`config.mk`:
```
export PLATFORM = asap7
export DESIGN_NAME = counter_cmd_sequencer
export DESIGN_NICKNAME = d
export VERILOG_FILES = /design/src/rtl/counter_seq_pkg.sv /design/src/rtl/seq_step_timer.sv /design/src/rtl/counter_cmd_sequencer.sv
export SDC_FILE = /design/constraint.sdc
export NUM_CORES = 1
export LEC_CHECK = 0
export BUFFER_PORTS_ARGS = -buffer_cell BUFx2_ASAP7_75t_R
export CAP_MARGIN = 0
export CORE_UTILIZATION = 57
export CORNER = TC
export CTS_BUF_LIST = BUFx2_ASAP7_75t_R BUFx4_ASAP7_75t_R BUFx8_ASAP7_75t_R
export CTS_CLUSTER_DIAMETER = 50
export CTS_CLUSTER_SIZE = 14
export DETAILED_ROUTE_END_ITERATION = 6
export GPL_TIMING_DRIVEN = 0
export PLACE_DENSITY_LB_ADDON = 0.15
export SETUP_SLACK_MARGIN = 40.0
export SLEW_MARGIN = 10
export SYNTH_ARGS = -nofsm -noshare
export SYNTH_HDL_FRONTEND = slang
export SYNTH_SLANG_ARGS = --single-unit
export TNS_END_PERCENT = 100
```
`constraint.sdc`:
```
# times in ps, capacitances in fF
create_clock -name clk -period 260 [get_ports clk]
set_input_delay 52 -clock clk [delete_from_list [all_inputs] [get_ports clk]]
set_output_delay 52 -clock clk [all_outputs]
set_load 10 [all_outputs]
```
`src/rtl/counter_seq_pkg.sv`:
```
// ----------------------------------------------------------------------------
// counter_seq_pkg
// Shared definitions for the counter command sequencer slice.
//   OP_*        : command opcodes carried on cmd_op
//   seq_state_t : sequencer FSM states
// ----------------------------------------------------------------------------
package counter_seq_pkg;

   // Command opcodes as they appear on cmd_op
   localparam logic [1:0] OP_LOAD = 2'b00;
   localparam logic [1:0] OP_UP   = 2'b01;
   localparam logic [1:0] OP_DOWN = 2'b10;
   localparam logic [1:0] OP_WAIT = 2'b11;

   // Sequencer states; ST_NULL is the single empty cycle used for zero-length commands
   typedef enum logic [2:0] {
      ST_IDLE = 3'd0,
      ST_LOAD = 3'd1,
      ST_RUN  = 3'd2,
      ST_WAIT = 3'd3,
      ST_NULL = 3'd4
   } seq_state_t;

endpackage

```
`src/rtl/seq_step_timer.sv`:
```
// ----------------------------------------------------------------------------
// seq_step_timer
// Loadable down-counter that times RUN and WAIT phases of the sequencer.
// Ports:
//   clk, reset : clock and synchronous active-high reset
//   start      : load the remaining-steps register with steps
//   steps      : run length to load (STEP_W bits)
//   abort      : clear the remaining-steps register
//   active     : remaining steps are non-zero
//   last       : remaining steps equal one (final timed cycle)
// ----------------------------------------------------------------------------
module seq_step_timer
   import counter_seq_pkg::*;
#(
   parameter int STEP_W = 8
) (
   input  logic              clk,
   input  logic              reset,
   input  logic              start,
   input  logic [STEP_W-1:0] steps,
   input  logic              abort,
   output logic              active,
   output logic              last
);

   logic [STEP_W-1:0] remaining;

   // Remaining-steps register. A start loads the full run length; while
   // active it counts down one per cycle so that it reads 1 in the final
   // timed cycle. Start wins over abort because start is only raised from
   // IDLE, where an abort has no meaning.
   always_ff @(posedge clk) begin
      if (reset) begin
         remaining <= '0;
      end else if (start) begin
         remaining <= steps;
      end else if (abort) begin
         remaining <= '0;
      end else if (active) begin
         remaining <= remaining - 1'b1;
      end
   end

   assign active = (remaining != '0);
   assign last   = (remaining == STEP_W'(1));

endmodule

```
`src/rtl/counter_cmd_sequencer.sv`:
```
// ----------------------------------------------------------------------------
// counter_cmd_sequencer
// Accepts LOAD / COUNT_UP / COUNT_DOWN / WAIT commands over a valid/ready
// handshake and expands them into cycle-exact drive for a synchronous counter.
// Ports:
//   clk, reset            : clock and synchronous active-high reset
//   cmd_valid / cmd_ready : command handshake
//   cmd_op                : 00 LOAD, 01 COUNT_UP, 10 COUNT_DOWN, 11 WAIT
//   cmd_value             : value for LOAD
//   cmd_steps             : cycle count for COUNT_UP / COUNT_DOWN / WAIT
//   abort                 : terminate the command in progress
//   data_in, load, enable, up_down : registered drive toward the counter
//   busy                  : a command is in progress
//   done / aborted        : one-cycle completion / abort acknowledge pulses
// ----------------------------------------------------------------------------
module counter_cmd_sequencer
   import counter_seq_pkg::*;
#(
   parameter int N      = 4,
   parameter int STEP_W = 8
) (
   input  logic              clk,
   input  logic              reset,
   input  logic              cmd_valid,
   output logic              cmd_ready,
   input  logic [1:0]        cmd_op,
   input  logic [N-1:0]      cmd_value,
   input  logic [STEP_W-1:0] cmd_steps,
   input  logic              abort,
   output logic [N-1:0]      data_in,
   output logic              load,
   output logic              enable,
   output logic              up_down,
   output logic              busy,
   output logic              done,
   output logic              aborted
);

   seq_state_t state;
   logic       accept;
   logic       timer_start;
   logic       timer_active;
   logic       timer_last;

   // Handshake and status decode straight from the state register
   assign cmd_ready   = (state == ST_IDLE) && !reset;
   assign busy        = (state != ST_IDLE);
   assign accept      = cmd_valid && cmd_ready;
   assign timer_start = accept && (cmd_op != OP_LOAD) && (cmd_steps != '0);

   seq_step_timer #(
      .STEP_W (STEP_W)
   ) u_timer (
      .clk    (clk),
      .reset  (reset),
      .start  (timer_start),
      .steps  (cmd_steps),
      .abort  (abort && busy),
      .active (timer_active),
      .last   (timer_last)
   );

   // Main sequencer FSM with registered outputs. load, done and aborted are
   // pulses and default low every cycle. data_in and up_down are only
   // rewritten when a LOAD or a non-empty COUNT starts, so the counter sees
   // stable values between commands. Abort outranks normal completion, so
   // an abort in the final RUN cycle reports aborted and never done.
   always_ff @(posedge clk) begin
      if (reset) begin
         state   <= ST_IDLE;
         data_in <= '0;
         load    <= 1'b0;
         enable  <= 1'b0;
         up_down <= 1'b0;
         done    <= 1'b0;
         aborted <= 1'b0;
      end else begin
         load    <= 1'b0;
         done    <= 1'b0;
         aborted <= 1'b0;
         case (state)
            ST_IDLE: begin
               if (accept) begin
                  case (cmd_op)
                     OP_LOAD: begin
                        state   <= ST_LOAD;
                        load    <= 1'b1;
                        data_in <= cmd_value;
                        enable  <= 1'b0;
                     end
                     OP_UP, OP_DOWN: begin
                        if (cmd_steps == '0) begin
                           state  <= ST_NULL;
                           enable <= 1'b0;
                        end else begin
                           state   <= ST_RUN;
                           enable  <= 1'b1;
                           up_down <= (cmd_op == OP_UP);
                        end
                     end
                     default: begin
                        state  <= (cmd_steps == '0) ? ST_NULL : ST_WAIT;
                        enable <= 1'b0;
                     end
                  endcase
               end
            end
            ST_RUN: begin
               if (abort) begin
                  state   <= ST_IDLE;
                  enable  <= 1'b0;
                  aborted <= 1'b1;
               end else if (timer_last || !timer_active) begin
                  state  <= ST_IDLE;
                  enable <= 1'b0;
                  done   <= 1'b1;
               end
            end
            ST_WAIT: begin
               if (abort) begin
                  state   <= ST_IDLE;
                  aborted <= 1'b1;
               end else if (timer_last || !timer_active) begin
                  state <= ST_IDLE;
                  done  <= 1'b1;
               end
            end
            ST_LOAD, ST_NULL: begin
               state   <= ST_IDLE;
               enable  <= 1'b0;
               aborted <= abort;
               done    <= !abort;
            end
            default: begin
               state  <= ST_IDLE;
               enable <= 1'b0;
            end
         endcase
      end
   end

endmodule

```
## After elaboration in Yosys (flattened, before gate mapping)

Cells that the tools add are included.

| word-level totals | value |
|---|---|
| bits of input ports | 18 |
| register bits after elaboration | 20 |
| memories | 0 |
| ROM bits | 0 |
| RAM bits | 0 |
| logic and storage cells | 70 |
| latch bits | 0 |

| cells by class | value |
|---|---|
| shift operators | 0 |
| $lt $le $gt $ge | 0 |
| bitwise operators | 4 |
| reductions and logical operators | 25 |
| $add $sub $neg | 1 |
| mux-type cells | 22 |
| equal/unequal tests | 10 |
| div/mod/pow operators | 0 |
| multipliers | 0 |

Operators with widths:

| kind | count |
|---|---|
| $mux W8 | 3 |
| $reduce_bool A8 Y1 | 2 |
| $mux W3 | 5 |
| $pmux W3 S2 | 2 |
| $mux W1 | 9 |
| $eq A8 B1 Y1 const B | 1 |
| $logic_not A8 Y1 | 1 |
| $sub A8 B1 Y8 const B | 1 |
| $eq A3 B2 Y1 const B | 2 |
| $reduce_and A3 Y1 | 2 |
| $reduce_bool A3 Y1 | 2 |
| $reduce_or A2 Y1 | 3 |
| $logic_and A1 B1 Y1 | 5 |
| $not A1 Y1 | 4 |
| $pmux W1 S2 | 2 |
| $reduce_and A4 Y1 | 1 |
| $eq A3 B1 Y1 const B | 1 |
| $eq A3 B3 Y1 const B | 1 |
| $logic_not A1 Y1 | 3 |
| $logic_not A3 Y1 | 1 |
| $ne A3 B1 Y1 const B | 1 |
| $ne A3 B3 Y1 const B | 1 |
| $pmux W1 S3 | 1 |
| $reduce_or A3 Y1 | 1 |
| other kinds (7) | 7 |

## Depth between registers and ports, before layout

Gate-level depths: netlist of run 1.

| depth | value |
|---|---|
| depth after elaboration | 6 |
| gate-level depth with buffers | 6 |

## Cells and area by module

Synthesis of run 1 repeated with hierarchy kept, for this count alone.

| unflattened totals | value |
|---|---|
| cell total of the unflattened synthesis | 128 |
| area total of the unflattened synthesis | 16.505 µm² |

Modules (own cells, without submodules):

| module | area an instance (µm²) | cells an instance | instances |
|---|---|---|---|
| counter_cmd_sequencer | 9.448 | 78 | 1 |
| seq_step_timer | 7.057 | 50 | 1 |

## Worst setup path after synthesis of run 1

No wires, ideal clock.

| timing path | value |
|---|---|
| path type | register -> register |
| start | register state[2] |
| end | register up_down |
| cell stages (with the launch flop) | 7 |
| setup time | 19.7 ps |
| arrival time | 223.3 ps |
| clock period less this slack | 243.0 ps |
| path slack | 17.0 ps |
| cell sequence | DFFHQNx1 AND3x4 INVx2 BUFx6f AO21x1 AND5x1 AO21x1 |

| on the way | value |
|---|---|
| longest elaborated chain between the ends | 4 |

Ends and longest elaborated chain:

| item | RTL line | source |
|---|---|---|
| start: declaration | counter_cmd_sequencer.sv:39 | `seq_state_t state;` |
| start signal: assignment | counter_cmd_sequencer.sv:102 | `state <= (cmd_steps == '0) ? ST_NULL : ST_WAIT;` |
| $logic_not A3 Y1 * | counter_cmd_sequencer.sv:46, counter_cmd_sequencer.sv:81 |  |
| $logic_and A1 B1 Y1 | counter_cmd_sequencer.sv:46 | `assign cmd_ready = (state == ST_IDLE) && !reset;` |
| $logic_and A1 B1 Y1 | counter_cmd_sequencer.sv:48 | `assign accept = cmd_valid && cmd_ready;` |
| $reduce_and A4 Y1 (no source line) * | n/a |  |
| end signal: assignment | counter_cmd_sequencer.sv:98 | `up_down <= (cmd_op == OP_UP);` |
| end: declaration | counter_cmd_sequencer.sv:33 | `output logic up_down,` |

Mark *: on every way between the ends. The rest lies on a longest branch, timed or not.
A chain may end at the register's enable or synchronous reset.

## Worst setup path after layout of run 1

| timing path | value |
|---|---|
| start | register state[1] |
| end | output port busy |

| on the way | value |
|---|---|
| longest elaborated chain between the ends | 1 |

Ends and longest elaborated chain:

| item | RTL line | source |
|---|---|---|
| $reduce_bool A3 Y1 | counter_cmd_sequencer.sv:47 | `assign busy = (state != ST_IDLE);` |
| end: declaration | counter_cmd_sequencer.sv:34 | `output logic busy,` |

Every way passes these cells.

==> flow_metrics.tcl, run 1 <==
set metrics [dict create \
    status "finished clean" \
    routedWlPerCell_um 1.68 \
    worstReg2RegEnd "u_timer.remaining[1]" \
    peakVddDrop_mv 11.0 \
    startpoint_type "flip-flop" \
    r2r-start "state[1]" \
    crit_path_top_delay_cell "DFFHQNx1" \
    synth-main-ff-cell "DFFHQNx1" \
    worstPathMaxFanout 5 \
    min_path_type "primary input to flip-flop" \
    slew_headroom_pct 78.4 \
    finalWirelength_um 391 \
    postCtsHoldBufs 0 \
    arrival_ps 199 \
    min_to "u_timer.remaining[7]" \
    ios 29 \
    hold-worst-slack_ps 35.2 \
    rsz0062_at_grt "yes" \
    cts_made_buffers 3 \
    n_fill_cell 169 \
    clockBufferDepth 2 \
    hold_viol 0 \
    async_reset_ff_share_pct 0 \
    layout_setup_ws_ps 9.38 \
    cts_sinks 20 \
    gr-total-overflow 0 \
    crit_type "flip-flop to output port" \
    diodes 0 \
    port_buffers 28 \
    r2r_cells 7 \
    max_freq_mhz 3990 \
    die-area_sq_um 61.1 \
    worst_pin_slew_ps 69.0 \
    pre_cts_slack_ps 9.13 \
    synth_seq_cells 20 \
    first_pass_iters 2 \
    synth_area_sq_um 19.3 \
    route.detailed.drc 0 \
    tns_ps 0 \
    fin_crit_ps 251 \
    multi_input_area_sq_um 11.5 \
    period_share_pct 96.4 \
    grt_max_degree 12 \
    fp.coreArea_sq_um 32.8 \
    crit_buf_inv 3 \
    syn_inst 146 \
    ys_types 30 \
    ys_warn_count 1 \
    crit_family "flip-flops" \
    grt.total_usage_pct 8.16 \
    die_y_um 7.82 \
    cp_cell_sequence "AND3x4, INVx4, BUFx12f, BUFx12f" \
    maxCapViolations 0 \
    hold_start "cmd_steps[7]" \
    worstSetupEndpointType "output port" \
    synth_area_per_cell_sq_um 0.132 \
    worst_clock_skew_ps 4.91 \
    cts_root_buffer "BUFx2" \
    max_stage_delay_ps 63 \
    synth_seq_area_share_pct 30.3 \
    gp_congestion 0.510 \
    dp_hpwl_um 289 \
    cpMostUsedCell "BUFx12f" \
    rows 21 \
    cts-htree-levels 1 \
    dr.first_iter.drc_count 29 \
    syn2layout_area_growth_pct 27.5 \
    cts_tree "done" \
    crit_required_ps 208 \
    num_vias 1552 \
    nets 210 \
    syn_nets 164 \
    hold_depth 4 \
    seqCellArea_sq_um 5.83 \
    grt_pass1_wl_um 633 \
    clk_latency_ps 47 \
    finalSetupViolations 0 \
    clkSlewWorstSetupHoldPaths_ps 36 \
    drive_above_1_share_pct 52.4 \
    die_w_um 7.82 \
    r2r_slack_ps 14 \
    grt_pass1_vias 1497 \
    drv_slew 0 \
    powerDensity_nw_per_um2 18800 \
    final_area_sq_um 24.6 \
    leakage_nw 22.1 \
    vias_per_cell 6.66 \
    placed_cell_area_sq_um 22.7 \
    start_util_pct 58.8 \
    ant_nets 0 \
]
==> through the flow <==
stage,power [mW],instances,utilization (%)
floorplan,0.347,146,-
global placement,0.372,216,69.2
detailed placement,0.376,216,69.2
CTS,0.458,233,75.0
global route,0.473,233,75.0
finish,0.462,233,75.0
==> registers in the layout (all words and copies together), names as in the netlist <==
name / flops
u_timer.remaining: 8
aborted: 1
up_down: 1
enable: 1
state: 3
data_in: 4
done: 1
load: 1
==> per-layer routing <==
layer	wire length [um]	track usage [%]	share of wire, %	vias up
M1	-	-	-	622
M2	138	16.7	35	820
M3	209	18.9	53	85
M4	29	2.29	7.4	25
M5	14	1.37	3.6	0
M6	0	0	0	0
M7	0	0	0	-
==> power breakdown <==
group	switching (mW)	internal, mW
combinational	0.114	0.151
clock	0.0278	0.0248
sequential	0.0201	0.124
total	0.162	0.300
==> synthesized netlist by cell type, types with 3 or more instances <==
cell | n | share of area (%)
AND2x2 | 7 | 3.2
AND3x1 | 5 | 2.3
AND4x1 | 4 | 2.1
AO21x1 | 7 | 3.2
AO221x2 | 7 | 5.8
AOI21x1 | 3 | 1.8
AOI221x1 | 7 | 7.4
BUFx2 | 4 | 1.5
BUFx6f | 3 | 2.3
DFFHQNx1 | 20 | 30
INVx1 | 25 | 5.7
NOR2x1 | 3 | 1.4
OA211x2 | 7 | 4.2
OR2x2 | 7 | 3.2
OR4x1 | 9 | 4.8
XOR2x2 | 7 | 5.8
==> area by class of cell <==
| type | count | area share [%] |
|---|---|---|
| Tap cell | 42 | 4.98 |
| Sequential cell | 20 | 23.7 |
| Clock buffer | 4 | 1.60 |
| Timing Repair Buffer | 41 | 14.4 |
| Multi-Input combinational cell | 92 | 46.9 |
| Inverter | 27 | 5.04 |
| Buffer | 7 | 3.44 |
==> worst max-delay path by stage <==
stage	start	end	cells past startpoint
6_report	state[1]	busy	4
5_1_grt	state[2]	cmd_ready	3
4_1_cts	state[1]	cmd_ready	3
3_5_place_dp	state[2]	u_timer.remaining[4]	5
3_3_place_gp	state[2]	u_timer.remaining[6]	5
2_1_floorplan	state[2]	up_down	6
==> layout by cell type (no fill, tap or decap), types with 7 or more instances in the layout <==
| master | count |
|---|---|
| OA211x2 | 7 |
| BUFx2 | 33 |
| AOI221x1 | 7 |
| OR2x2 | 7 |
| AND2x2 | 7 |
| AO21x1 | 7 |
| AO221x2 | 7 |
| OR4x1 | 9 |
| BUFx3 | 11 |
| DFFHQNx1 | 20 |
| INVx1 | 25 |
| XOR2x2 | 7 |
==> cells by family after synthesis <==
family,count (synthesis),synth area share (%)
compound gates,38,28.8
xor+xnor,7,5.82
simple gates,47,25.0
flops,20,30.3
buf+inv,34,10.1
==> what timing repair did <==
item,in CTS,in global routing
pin swaps,12,8
setup buffers,12,0
setup endpoints to repair,19,19
gates resized for setup,10,0
gates cloned,1,0
==> tightest hold or removal path, cell delays in order <==
cell	delay, ps
BUFx2	16
INVx1	7
OR4x1	16
AOI21x1	10
No activity file was read; power rests on OpenSTA's default activity.
==> inputs of run 2 (changes only) <==
BUFFER_PORTS_ARGS = -buffer_cell BUFx3_ASAP7_75t_R   (was -buffer_cell BUFx2_ASAP7_75t_R)
SKIP_CTS_REPAIR_TIMING = 1   (was unset)
==> flow_metrics.tcl, run 2 (synthesis gave the netlist of run 1 again) <==
set metrics [dict create \
    min_path_type "primary input to flip-flop" \
    first_pass_iters 3 \
    status "finished, violations left" \
    clkSlewWorstSetupHoldPaths_ps 38 \
    gr-total-overflow 0 \
    crit_start "state[1]" \
    start_util_pct 58.8 \
    violations "negative setup slack" \
    clockBufferDepth 2 \
    regMostFlops "u_timer.remaining" \
    syn2layout_area_growth_pct 28.7 \
    worst_pin_slew_ps 71.1 \
    rows 21 \
    drv_slew 0 \
    worstSetupEndpointType "output port" \
    fp.coreArea_sq_um 32.8 \
    tns_ps -13.2 \
    worstPathMaxFanout 5 \
    clk_latency_ps 48 \
    drive_above_1_share_pct 52.1 \
    cts_made_buffers 3 \
    grt_pass1_wl_um 587 \
    arrival_ps 215 \
    hold_viol 0 \
    diodes 0 \
    cts_root_buffer "BUFx2" \
    hold_start "cmd_steps[7]" \
    r2r_cells 6 \
    instances_no_fill 232 \
    die-area_sq_um 61.1 \
    crit_path_top_delay_cell "DFFHQNx1" \
    cts-htree-levels 1 \
    final_area_sq_um 24.8 \
    cpMostUsedCell "BUFx12f" \
    dp_hpwl_um 294 \
    ant_nets 0 \
    layout_setup_ws_ps -6.85 \
    ios 29 \
    finalWirelength_um 384 \
    routedWlPerCell_um 1.66 \
    die_y_um 7.82 \
    maxCapViolations 0 \
    crit_type "flip-flop to output port" \
    utilization_pct 75.7 \
    startpoint_type "flip-flop" \
    r2r_slack_ps 1 \
    powerDensity_nw_per_um2 18200 \
    multi_input_area_sq_um 11.5 \
    finalSetupViolations 2 \
    num_vias 1537 \
    grt_pass1_vias 1438 \
    hold_depth 4 \
    placed_cell_area_sq_um 23.1 \
    r2r-start "state[1]" \
    grt_max_degree 13 \
    vias_per_cell 6.63 \
    period_share_pct 103 \
    cts_sinks 20 \
    port_buffers 28 \
    grt.total_usage_pct 7.45 \
    final_common_cell "BUFx3" \
    seqCellArea_sq_um 5.83 \
    route.detailed.drc 0 \
    max_stage_delay_ps 73 \
    worst_clock_skew_ps 4.20 \
    leakage_nw 23.1 \
    peakVddDrop_mv 10.6 \
    max_freq_mhz 3750 \
    layout_common_cells "BUFx3, INVx1, DFFHQNx1" \
    rsz0062_at_grt "yes" \
    slew_headroom_pct 77.8 \
    nets 209 \
    fin_crit_ps 267 \
    cts_tree "done" \
    gp_congestion 0.515 \
    largest_reg_flops 8 \
    dr.first_iter.drc_count 23 \
    place_inst 216 \
    top_regs "u_timer.remaining (8), data_in (4), state (3)" \
    crit_required_ps 208 \
    pre_cts_slack_ps 8.71 \
    n_fill_cell 170 \
    cp_cell_sequence "AND3x4, INVx4, BUFx12f, BUFx12f" \
    die_w_um 7.82 \
]
## run 2: cell count changes in the layout (fill, tap and decap cells not counted)
cell / before / now
INVx3: 0 / 1
BUFx4f: 1 / 0
BUFx8: 1 / 0
BUFx3: 11 / 36
BUFx2: 33 / 7
BUFx6f: 4 / 5
## run 2: area by class of cell
| type | instances | share of cell area, % |
|---|---|---|
| Inverter | 27 | 5.00 |
| Tap cell | 42 | 4.94 |
| Sequential cell | 20 | 23.5 |
| Multi-Input combinational cell | 92 | 46.4 |
| Buffer | 7 | 3.41 |
| Clock buffer | 3 | 0.882 |
| Clock inverter | 1 | 0.294 |
| Timing Repair Buffer | 40 | 15.5 |
## run 2: worst max-delay path: cells and delay by family (launching register included)
family | cells | cell delay (ps)
simple gates | 1 | 43
buf+inv | 3 | 47
flops | 1 | 73
## run 2: worst paths after layout
path                                to
setup / recovery                  busy
hold / removal    u_timer.remaining[7]
setup reg to reg  u_timer.remaining[3]
hold reg to reg                up_down
## run 2: through the flow
| stage | total power, mW | hold slack, ps |
|---|---|---|
| after detailed placement | 0.378 | 74.2 |
| after global routing | 0.463 | 31.5 |
| final | 0.451 | 32.4 |
| after CTS | 0.419 | 32.0 |
| after global placement | 0.375 | 72.3 |
| after floorplan | 0.347 | 69.5 |
## run 2: where the power goes
part | total [mW] | internal, mW | switching [mW]
registers | 0.144 | 0.124 | 0.0202
clock network | 0.0444 | 0.0136 | 0.0307
logic | 0.263 | 0.152 | 0.110
## run 2: metal layers
metal | wire (um) | global-route usage, %
M7 | 0 | 0
M6 | 0 | 0
M5 | 18 | 1.87
M4 | 34 | 2.57
M3 | 203 | 16.8
M2 | 128 | 14.9
==> inputs of run 3 (changes only) <==
ABC_AREA = 1   (was unset)
==> flow_metrics.tcl, run 3 <==
set metrics [dict create \
    cts_made_buffers 3 \
    gr-total-overflow 0 \
    ys_types 22 \
    gp_congestion 0.498 \
    leakage_nw 22.1 \
    worstPathMaxFanout 4 \
    synth_seq_area_share_pct 31.0 \
    route.detailed.drc 0 \
    ios 29 \
    synth_seq_cells 20 \
    crit_required_ps 208 \
    peakVddDrop_mv 16.4 \
    power_mw 0.459 \
    synth_comb_area_leader "simple AND/OR/NAND/NOR gates" \
    worst_pin_slew_ps 68.3 \
    synth_xor_area_share_pct 2.56 \
    synthTopCellsByArea "DFFHQNx1, NAND2x1, NOR2x1" \
    grt_pass1_vias 1315 \
    powerDensity_nw_per_um2 18500 \
    fp.coreArea_sq_um 30.6 \
    clk_latency_ps 46 \
    violations "negative setup slack" \
    synth_area_per_cell_sq_um 0.119 \
    instances_no_fill 245 \
    seqCellArea_sq_um 5.85 \
    worstSetupEndpointType "output port" \
    synthAdderAreaFrac_pct 0 \
    cts_sinks 20 \
    arrival_ps 214 \
    largest_reg_flops 8 \
    layout_setup_ws_ps -6.43 \
    cts_tree "done" \
    async_reset_ff_share_pct 0 \
    synth-main-ff-cell "DFFHQNx1" \
    tns_ps -8.11 \
    cts-htree-levels 1 \
    worst_clock_skew_ps 3.74 \
    status "finished, violations left" \
    synth-simple-area-share_pct 36.2 \
    fin_crit_ps 266 \
    clockBufferDepth 2 \
    nets 225 \
    clkSlewWorstSetupHoldPaths_ps 33 \
    synth_area_leader_cell "DFFHQNx1" \
    num_vias 1399 \
    slew_headroom_pct 78.6 \
    final_common_cell "BUFx3" \
    rsz0062_at_grt "yes" \
    place_inst 226 \
    finalWirelength_um 334 \
    min_path_type "primary input to flip-flop" \
    startpoint_type "flip-flop" \
    rows 20 \
    ant_nets 0 \
    hold_viol 0 \
    yosysMostFrequentCell "INVx1" \
    first_pass_iters 2 \
    die-area_sq_um 59.9 \
    start_util_pct 61.4 \
    synth_top_area_share_pct 31.0 \
    die_w_um 7.74 \
    finalSetupViolations 2 \
    port_buffers 28 \
    maxCapViolations 0 \
    max_freq_mhz 3750 \
    syn_nets 176 \
    regMostFlops "u_timer.remaining" \
    ys_warn_count 1 \
    grt.total_usage_pct 6.62 \
    grt_max_degree 11 \
    hold-worst-slack_ps 20.3 \
    grt_pass1_wl_um 515 \
    vias_per_cell 5.71 \
    period_share_pct 102 \
    routedWlPerCell_um 1.36 \
    top_regs "u_timer.remaining (8), data_in (4), state (3)" \
    dr.first_iter.drc_count 30 \
    n_fill_cell 150 \
    syn_inst 158 \
    synth_compound_area_share_pct 22.9 \
    synth_area_sq_um 18.8 \
    crit_type "flip-flop to output port" \
    diodes 0 \
    multi_input_area_sq_um 12.2 \
    pre_cts_slack_ps -5.43 \
    syn2layout_area_growth_pct 32.1 \
    cts_root_buffer "BUFx2" \
    dp_hpwl_um 257 \
    drv_slew 0 \
    netlist_top_cells_count "INVx1, NAND2x1, DFFHQNx1, NOR2x1, AOI21x1" \
    layout_common_cells "BUFx3, INVx1, NOR2x1, DFFHQNx1, NAND2x1" \
    die_y_um 7.74 \
    drive_above_1_share_pct 41.5 \
]
## run 3: cell count changes in the layout (fill, tap and decap cells not counted), moves of 5 or more
cell,previous run,this run
NOR2x1,3,19
XOR2x2,7,1
NAND2x2,0,8
AOI21x1,3,14
NOR2x2,0,7
OA211x2,7,0
OR2x2,7,2
AO221x2,7,0
OAI21x1,0,13
NAND2x1,2,16
AOI221x1,7,0
OR4x1,9,0
OA21x2,2,7
## run 3: area by class of cell
type | count | area share [%]
flip-flops and latches | 20 | 23.5
well taps | 40 | 4.70
inverters | 29 | 5.34
repair buffers | 43 | 16.1
plain buffers | 1 | 0.294
multi-input cells | 109 | 49.1
clock buffers | 3 | 0.881
## run 3: metrics by stage
step	instance area, sq um	utilization [%]
5_1_grt	24.8	81.1
3_3_place_gp	22.6	73.7
3_5_place_dp	22.6	73.7
6_report	24.8	81.1
4_1_cts	22.8	74.4
2_1_floorplan	18.9	-
## run 3: power breakdown
group / switching, mW / internal (mW)
Sequential: 0.0181 / 0.126
Clock: 0.0267 / 0.0121
Combinational: 0.155 / 0.120
Total: 0.200 / 0.259
## run 3: path summary, 6_finish.rpt
kind / from / endpoint / slack [ps] / cells after the start
setup reg to reg: state[2] / u_timer.remaining[5] / 6 / 7
hold / removal: abort / done / 20 / 2
setup / recovery: state[2] / cmd_ready / -6 / 4
hold reg to reg: enable / enable / 64 / 3
## run 3: critical path, stage by stage (launching register included)
cell and delay (ps):
DFFHQNx1 76, AND2x4 34, NAND2x2 17, NOR2x2 13
BUFx6f 26
## run 3: cell families after synthesis
group | count (synthesis)
compound gates | 39
flops | 20
xor+xnor | 3
buf+inv | 30
simple gates | 66
## run 3: per-layer routing
metal | global-route usage (%) | wire [um]
M7 | 0 | 0
M6 | 0 | 0
M5 | 2.50 | 9
M4 | 2.94 | 29
M3 | 13.4 | 172
M2 | 13.5 | 121
